[src/rtl/c4b_pkg.sv]
// Shared constants for the c4b up-counter and the benches that exercise it.
package c4b_pkg;

    localparam int         C4B_WIDTH = 4;
    localparam logic [3:0] C4B_MAX   = 4'hF;

endpackage

[src/rtl/c4b_tff.sv]
// T flip-flop with asynchronous active-low clear; toggles on rising clk when t is high.
module c4b_tff (
    input  logic clk,
    input  logic reset,
    input  logic t,
    output logic q
);

    logic q_reg;

    always_ff @(posedge clk or negedge reset) begin
        if (!reset) begin
            q_reg <= 1'b0;
        end else if (t) begin
            q_reg <= ~q_reg;
        end
    end

    assign q = q_reg;

endmodule

[src/rtl/c4b.sv]
// Synchronous binary up-counter with count enable, built from a chain of T flip-flops.
module c4b
    import c4b_pkg::*;
#(
    parameter int WIDTH = C4B_WIDTH
) (
    output logic [WIDTH-1:0] q,
    input  logic             en,
    input  logic             reset,
    input  logic             clk
);

    logic [WIDTH-1:0] t;
    logic [WIDTH-1:0] q_reg;

    // Bit i toggles only when every lower bit is 1, so all bits flip on the same edge.
    generate
        for (genvar gi = 0; gi < WIDTH; gi++) begin : g_bit
            if (gi == 0) begin : g_lsb
                assign t[gi] = en;
            end else begin : g_upper
                assign t[gi] = en & (&q_reg[gi-1:0]);
            end

            c4b_tff u_tff (
                .clk   (clk),
                .reset (reset),
                .t     (t[gi]),
                .q     (q_reg[gi])
            );
        end
    endgenerate

    assign q = q_reg;

endmodule

[config.mk]
export PLATFORM = ihp-sg13g2
export DESIGN_NAME = c4b
export DESIGN_NICKNAME = d
export VERILOG_FILES = /design/src/rtl/c4b_pkg.sv /design/src/rtl/c4b_tff.sv /design/src/rtl/c4b.sv
export SDC_FILE = /design/constraint.sdc
export NUM_CORES = 1
export LEC_CHECK = 0
export ABC_CLOCK_PERIOD_IN_PS = 800
export BUFFER_PORTS_ARGS = -buffer_cell sg13g2_buf_1
export CAP_MARGIN = 20
export CORE_AREA = 17 17 80 83
export DETAILED_ROUTE_END_ITERATION = 12
export DIE_AREA = 0 0 97 100
export PLACE_DENSITY = 0.31
export REMOVE_ABC_BUFFERS = 1
export SETUP_SLACK_MARGIN = 0.2
export SLEW_MARGIN = 20
export SYNTH_ARGS = -nofsm -noshare
export SYNTH_HDL_FRONTEND = slang
export SYNTH_HIERARCHICAL = 1
export SYNTH_SLANG_ARGS = --single-unit
[constraint.sdc]
create_clock -name clk -period 0.8 [get_ports clk]
set_clock_uncertainty 0.05 [all_clocks]
set_input_delay 0.12 -clock clk [delete_from_list [all_inputs] [get_ports clk]]
set_output_delay 0.12 -clock clk [all_outputs]
set_load 0.05 [all_outputs]
## Yosys cells after proc, flatten, opt, wreduce, memory -nomap -nowiden

Index checks and enable logic that the tools add are counted.
Widths: inputs -> output; s select.

- Add/sub/neg operators: 0
- Multipliers: 0
- Div/mod/pow operators: 0
- Order comparisons: 0
- Eq/ne operators: 0
- Shifts and indexed selects: 0
- Mux-type cells: 0
- Bitwise logic cells: 7
- Reductions and logical operators: 2

Operator list:

| operator | number |
|---|---|
| $not 1->1 | 4 |
| $and 1x1->1 | 3 |
| $reduce_and 3->1 | 1 |
| $reduce_and 2->1 | 1 |

- Flip-flop bits (word level): 4
- Bits in latches: 0
- Memory bits (writable): 0
- Memory bits (read-only): 0
- Output and inout port bits: 4
- Word-level logic and storage cells: 13
- Memories kept: 0

## Logic depth before layout (Yosys ltp)

Gate-level depths: netlist of run 1.

- Depth after elaboration: 2
- Mapped depth: 2
- Gate-level depth less buffers: 2

## By module

The synthesis of run 1 kept the hierarchy.

By module, submodules not included:

| module | times used | cells an instance | area an instance (um^2) |
|---|---|---|---|
| c4b_tff | 4 | 2 | 63.5 |
| c4b | 1 | 3 | 36.3 |

## Least setup slack after synthesis of run 1

No wires, ideal clock.

- Kind: register to register
- Start point: reg g_bit[0].u_tff.q_reg
- End point: reg g_bit[3].u_tff.q_reg
- Library setup time: 0.129 ns
- Arrival: 0.633 ns
- Data required time: 0.621 ns
- Slack: -0.012 ns
- Stages on the path, launching flop included: 3
- Buffers on the path: 0
- Period minus slack after synthesis: 0.812 ns
- Path through: dfrbpq_1 and4_1 xor2_1

- Cells in the longest elaborated chain, start to end: 2

Ends and longest elaborated chain:

| item | line | RTL |
|---|---|---|
| from (decl) | c4b_tff.sv:9 | `logic q_reg;` |
| from (signal assigned) | c4b_tff.sv:15 | `q_reg <= ~q_reg;` |
| $reduce_and 3->1 | c4b.sv:22 | `assign t[gi] = en & (&q_reg[gi-1:0]);` |
| $and 1x1->1 | c4b.sv:22 |  |
| via t[3] | c4b.sv:13 | `logic [WIDTH-1:0] t;` |
| to (signal assigned) | c4b_tff.sv:15 |  |
| to (decl) | c4b_tff.sv:9 |  |

The timed path passes the listed nets, and every way through them passes these cells.
A chain may end at the register's enable or synchronous reset.

## Final worst setup path of run 1

- Start point: reg g_bit[1].u_tff.q_reg
- End point: reg g_bit[3].u_tff.q_reg

- Cells in the longest elaborated chain, start to end: 2

Ends and longest elaborated chain:

| item | line |
|---|---|
| from (decl) | c4b_tff.sv:9 |
| from (signal assigned) | c4b_tff.sv:15 |
| $reduce_and 3->1 | c4b.sv:22 |
| $and 1x1->1 | c4b.sv:22 |
| via t[3] | c4b.sv:13 |

The timed path passes the listed nets, and every way through them passes these cells.

==> flow_metrics.tcl, run 1 <==
set metrics [dict create \
    grt_use_total 0.0107 \
    cts-htree-levels 1 \
    slowest_stage "sg13g2_dfrbpq_2" \
    vias 112 \
    ctsRootBufferMaster "sg13g2_buf_2" \
    fin_total_pwr_mw 1.14 \
    proportion_of_layout_cells_with_a_drive_suffix_above_1 0.458 \
    timing.reg2reg.worst_path_depth 2 \
    detailedPlacementHpwl_um 450 \
    clk_pin_slew_ns 0.03 \
    run_status "finished, final reports clean" \
    crit-reg2reg-capture "g_bit[3].u_tff/q$_DFFE_PN0P_" \
    worst_hold_path.num_cells 2 \
    overflow 0 \
    setup_violations 0 \
    timing.final.crit_period_ns 0.631 \
    rsz_0062_raised_after_global_routing "true" \
    start_kind "register" \
    regToRegStartpoint "g_bit[1].u_tff/q$_DFFE_PN0P_" \
    crit_chain "and4_1, xor2_1" \
    n_tap_cell 0 \
    core_region_area_um2 3770 \
    power.switching_mw 0.356 \
    ios 7 \
    setup.worst_path.class "reg -> reg" \
    clock_insertion_delay_at_the_later_pin_of_the_skew_report_ns 0.13 \
    routed.top_layer "Metal3" \
    cell_internal_pwr_mw 0.782 \
    drtPass1Iterations 2 \
    width_of_the_die_um 97 \
    max-vdd-ir-drop_v 0.00259 \
    finalWeightedCongestion 0.451 \
    combinationalPowerShare 0.453 \
    fin_crit_sh 0.789 \
    grt_pass1_vias 118 \
    row_count 16 \
    cts.sinks 4 \
    routed_wire_length_per_instance_um 23.2 \
    ys_seq_elements 4 \
    worst_case_register_to_register_setup_slack_ns 0.17 \
    cts.path.max_buffers 2 \
    slew-limit-headroom 0.953 \
    crit_buf_inv 0 \
    hold_path.startpoint "en" \
    tritoncts "done" \
    max_cap_viol_count 0 \
    grt_max_degree 6 \
    leakage_nw 208 \
    routed-wl-metal3_um 278 \
    timing.critical_path.fanout_max 4 \
    fillCellCount 290 \
    detail_route.wirelength.metal2_um 278 \
    number_of_drc_markers_in_iteration_0 9 \
    layout.nets 29 \
    port_bufs 6 \
    critical-path-max-stage-delay_ns 0.20 \
    antennaDiodeCount 0 \
    synth.avg_cell_area_um2 26.4 \
    timing.setup.tns_ns 0 \
    hold-path-endpoint "g_bit[0].u_tff/q$_DFFE_PN0P_" \
    post_synth_instance_area_um2 290 \
    floorplan.initialDensity 0.0769 \
    timing.critical_path.max_delay_family "flip-flops" \
    endpoint_kind "register" \
    layout_commonest_cell "sg13g2_buf_1" \
    wl_metal4_um 0 \
    yosys_warnings 7 \
    max_slew.worst_pin.slew_ns 0.119 \
    tritoncts.num_buffers 3 \
    slew_viols_final 0 \
    largest_reg_flops 4 \
    detail_route.wirelength_um 556 \
    drcViolationCount 0 \
    synth.distinct_cells 5 \
    synth_sequential_area_ratio 0.675 \
    critPathRequiredTime_ns 0.76 \
    cts_hold_buffers 0 \
    fmax_mhz 1580 \
    final_hold_viol_count 0 \
    hold_path.class "in -> reg" \
    vias_per_cell 4.67 \
    route.antenna.remaining_nets 0 \
    postSynthCellCount 11 \
    area_delta_synth_final_pct 59.4 \
    power.share.switching 0.313 \
    die_area_um2 9700 \
    clock_power_share 0.106 \
    die_h_um 100 \
    share_seq_of_total_power 0.441 \
    grt_antenna_before_repair 0 \
    fanout_violations 0 \
    crit_arrival_ns 0.59 \
    grt_first_pass_wirelength_um 943 \
    powerDensity_nw_per_um2 2460 \
    final_cell_mix "sg13g2_buf_1, sg13g2_xor2_1, sg13g2_dfrbpq_2, sg13g2_buf_8, sg13g2_buf_2" \
]
[cell usage after synthesis]
library cell	n	area [um^2]
sg13g2_and2_1	1	9.07
sg13g2_dfrbpq_1	4	196
sg13g2_and4_1	1	14.5
sg13g2_xor2_1	4	58.1
sg13g2_and3_1	1	12.7
[logic make-up after synthesis]
family        synth area share
flops                    0.675
simple gates             0.125
xor+xnor                 0.200
[through the flow]
| step | cell area, um^2 | hold slack (ns) | cells | util | setup WS, ns |
|---|---|---|---|---|---|
| 5_1_grt | 463 | 0.129 | 24 | 0.123 | 0.123 |
| 2_1_floorplan | 290 | 0.143 | 11 | - | -0.0115 |
| 6_report | 463 | 0.119 | 24 | 0.123 | 0.169 |
| 4_1_cts | 463 | 0.115 | 24 | 0.123 | 0.155 |
| 3_3_place_gp | 334 | 0.213 | 17 | 0.0885 | 0.144 |
| 3_5_place_dp | 334 | 0.225 | 17 | 0.0885 | 0.128 |
[worst register-to-register path: cells and delay by family, from the launching register on]
kind | cells | stage delay, ns
simple gates | 1 | 0.16
xor+xnor | 1 | 0.10
flops | 1 | 0.20
[how the worst max path moves through the flow]
stage | to | start | cells after the start | slack (ns)
after floorplan | g_bit[3].u_tff/q$_DFFE_PN0P_ | g_bit[0].u_tff/q$_DFFE_PN0P_ | 2 | -0.01
after global placement | g_bit[3].u_tff/q$_DFFE_PN0P_ | g_bit[0].u_tff/q$_DFFE_PN0P_ | 2 | 0.14
after detailed placement | g_bit[3].u_tff/q$_DFFE_PN0P_ | g_bit[0].u_tff/q$_DFFE_PN0P_ | 2 | 0.13
after CTS | g_bit[3].u_tff/q$_DFFE_PN0P_ | g_bit[0].u_tff/q$_DFFE_PN0P_ | 2 | 0.16
after global routing | g_bit[3].u_tff/q$_DFFE_PN0P_ | g_bit[0].u_tff/q$_DFFE_PN0P_ | 2 | 0.12
final | g_bit[3].u_tff/q$_DFFE_PN0P_ | g_bit[1].u_tff/q$_DFFE_PN0P_ | 2 | 0.17
[power by group through the flow]
| stage | sequential, mW | combinational, mW | clock, mW |
|---|---|---|---|
| after floorplan | 0.632 | 0.0724 | 0 |
| after global placement | 0.479 | 0.309 | 0 |
| after detailed placement | 0.481 | 0.308 | 0 |
| after CTS | 0.505 | 0.519 | 0.123 |
| after global routing | 0.518 | 0.538 | 0.135 |
| final | 0.502 | 0.516 | 0.120 |
[area by class of cell]
cell class	instances	area, um^2	share of cell area
clock buffer	3	27.2	0.0588
timing repair buffer	10	138	0.298
sequential	4	203	0.439
multi-input combinational	7	94.3	0.204
[routing by layer]
metal | vias to the layer above | track usage
Metal2 | 46 | 0.0282
Metal3 | 0 | 0.0163
Metal1 | 66 | -
Metal4 | 0 | 0
Metal5 | - | 0
[timing repair]
action	4_1_cts	5_1_grt
setup endpoints to repair	7	6
pin swaps	2	2
setup buffers	4	0
gates resized for setup	16	0
Power figures use the tool's default switching activity.
==> inputs of run 2 (changes only) <==
--- a/config.mk
+++ b/config.mk
@@ -5,6 +5,7 @@
 export SDC_FILE = /design/constraint.sdc
 export NUM_CORES = 1
 export LEC_CHECK = 0
+export ABC_AREA = 1
 export ABC_CLOCK_PERIOD_IN_PS = 800
 export BUFFER_PORTS_ARGS = -buffer_cell sg13g2_buf_1
 export CAP_MARGIN = 20
==> run 2 against run 1 <==
  * Global-route usage about the same
  * Combinational power rose by 7.2%
  * Cell count rose by 17%
  * Wire length increased by 6.3%
  * Critical path depth grew 2
  * Worst hold slack worse by 0.023 ns
  * Sequential share of layout area decreased by 2.6 points
  * Non-clock buffer count grew 1
  * Die area unchanged
  * Clock power is 5% higher
  * Critical path type unchanged
  * Sequential power decreased by 1%
==> flow_metrics.tcl, run 2 <==
set metrics [dict create \
    tritoncts "done" \
    proportion_of_layout_cells_with_a_drive_suffix_above_1 0.571 \
    yosys_warnings 7 \
    post_synth_main_area_contributors "sg13g2_dfrbpq_1, sg13g2_xor2_1, sg13g2_inv_1" \
    area_delta_synth_final_pct 61.3 \
    combinationalPowerShare 0.470 \
    timing.critical_path.fanout_max 3 \
    global_route.peak_usage_layer "Metal3" \
    number_of_drc_markers_in_iteration_0 5 \
    synth_ff_type "sg13g2_dfrbpq_1" \
    share_seq_of_total_power 0.423 \
    die_h_um 100 \
    crit_chain "nand2_2, buf_1, inv_2, xor2_1" \
    slew-limit-headroom 0.952 \
    grtUsagemetal3 0.0216 \
    routed-wl-metal3_um 322 \
    grt_use_total 0.0106 \
    hold_path.class "in -> reg" \
    grt_first_pass_wirelength_um 878 \
    critical-path-max-stage-delay_ns 0.20 \
    timing.setup.tns_ns 0 \
    n_tap_cell 0 \
    cts.sinks 4 \
    width_of_the_die_um 97 \
    final_cell_mix "sg13g2_buf_1, sg13g2_xor2_1, sg13g2_dfrbpq_2, sg13g2_buf_8, sg13g2_buf_2" \
    timing.final.crit_period_ns 0.635 \
    fanout_violations 0 \
    core_region_area_um2 3770 \
    ios 7 \
    cts.path.max_buffers 2 \
    detail_route.wirelength_um 591 \
    floorplan.initialDensity 0.0808 \
    final_hold_viol_count 0 \
    power.share.switching 0.329 \
    post_synth_instance_area_um2 305 \
    critPathRequiredTime_ns 0.77 \
    finalWeightedCongestion 0.451 \
    use_metal4 0 \
    timing.reg2reg.worst_path_depth 4 \
    synth_top_cell_area_share 0.643 \
    powerDensity_nw_per_um2 2390 \
    setup.worst_path.class "reg -> reg" \
    globalRoutemetal2Util 0.0202 \
    largest_reg_flops 4 \
    synth.avg_cell_area_um2 21.8 \
    vias 122 \
    setup_violations 0 \
    clk_pin_slew_ns 0.03 \
    overflow 0 \
    slowest_stage "sg13g2_dfrbpq_2" \
    route.antenna.remaining_nets 0 \
    clock_insertion_delay_at_the_later_pin_of_the_skew_report_ns 0.14 \
    ys_seq_elements 4 \
    fin_crit_sh 0.794 \
    row_count 16 \
    detail_route.wirelength.metal2_um 269 \
    start_kind "register" \
    max_slew.worst_pin.slew_ns 0.121 \
    power.switching_mw 0.386 \
    die_area_um2 9700 \
    port_bufs 6 \
    grt_antenna_before_repair 0 \
    final.setup.worst_slack_ns 0.165 \
    layout.nets 33 \
    yosys_top_cell_by_area "sg13g2_dfrbpq_1" \
    post_synth_most_frequent_cells "sg13g2_dfrbpq_1, sg13g2_xor2_1, sg13g2_inv_1" \
    endpoint_kind "register" \
    cell_internal_pwr_mw 0.789 \
    leakage_nw 209 \
    synth.distinct_cells 6 \
    drtPass1Iterations 2 \
    tritoncts.num_buffers 3 \
    wl_metal4_um 0 \
    grt_max_degree 5 \
    crit_arrival_ns 0.60 \
    worst_hold_path.num_cells 2 \
    ctsRootBufferMaster "sg13g2_buf_2" \
    layout_commonest_cell "sg13g2_buf_1" \
    fin_total_pwr_mw 1.18 \
    grt_pass1_vias 130 \
    routed_wire_length_per_instance_um 21.1 \
    max-vdd-ir-drop_v 0.00322 \
    antennaDiodeCount 0 \
    slew_viols_final 0 \
    cts-htree-levels 1 \
    postSynthCellCount 14 \
    clock_power_share 0.107 \
    dp_worst_setup_slack_ns 0.145 \
    max_cap_viol_count 0 \
    synth_sequential_area_ratio 0.643 \
    rsz_0062_raised_after_global_routing "true" \
    drcViolationCount 0 \
    vias_per_cell 4.36 \
    run_status "finished, final reports clean" \
    worst_case_register_to_register_setup_slack_ns 0.16 \
    fmax_mhz 1570 \
]
-- run 2: timing repair --
| action | CTS | global route |
|---|---|---|
| pin swaps | 1 | 1 |
| resized for setup | 18 | 1 |
| hold buffers | 0 | 0 |
| setup buffers | 3 | 2 |
| setup endpoints to repair | 7 | 7 |
-- run 2: layout make-up --
class,instances,area [um^2]
multi-input cells,7,96.2
inverters,3,20.0
fillers,279,3280
repair buffers,11,145
flip-flops and latches,4,203
clock buffers,3,27.2
-- run 2: power by group through the flow --
stage	Combinational [mW]	Sequential [mW]	Clock, mW
2_1_floorplan	0.0920	0.629	0
3_3_place_gp	0.331	0.474	0
3_5_place_dp	0.329	0.473	0
4_1_cts	0.531	0.505	0.127
5_1_grt	0.587	0.506	0.142
6_report	0.553	0.497	0.126
-- run 2: path summary, 6_finish.rpt --
check	start	end
worst max register to register	g_bit[0].u_tff/q$_DFFE_PN0P_	g_bit[1].u_tff/q$_DFFE_PN0P_
worst min-delay path	en	g_bit[0].u_tff/q$_DFFE_PN0P_
max in group asynchronous	reset	g_bit[3].u_tff/q$_DFFE_PN0P_
worst max-delay path	g_bit[0].u_tff/q$_DFFE_PN0P_	g_bit[1].u_tff/q$_DFFE_PN0P_
min in group asynchronous	reset	g_bit[0].u_tff/q$_DFFE_PN0P_
worst min register to register	g_bit[3].u_tff/q$_DFFE_PN0P_	g_bit[3].u_tff/q$_DFFE_PN0P_
-- run 2: per-layer routing --
layer,share of wire,vias up
Metal1,-,72
Metal2,0.46,50
Metal3,0.54,0
Metal4,0,0
Metal5,0,-
-- run 2: metrics by stage --
stage,util,instance area [um^2],hold WS (ns),cells
floorplan,-,305,0.143,14
global placement,0.0923,348,0.216,20
detailed placement,0.0923,348,0.220,20
CTS,0.126,475,0.0995,26
global route,0.130,492,0.100,28
finish,0.130,492,0.0963,28
-- run 2: cells by family (layout without fill, tap and decap cells) --
group / Yosys count / in the layout / share of synthesized area
xor+xnor: 4 / 4 / 0.190
buf+inv: 3 / 17 / 0.0536
flops: 4 / 4 / 0.643
simple gates: 3 / 3 / 0.113
-- run 2: critical path: cells and delay by family, from the launching register on --
family	cells	cell delay [ns]
buffers and inverters	2	0.11
AND/OR/NAND/NOR	1	0.07
XOR/XNOR	1	0.08
flip-flops	1	0.20
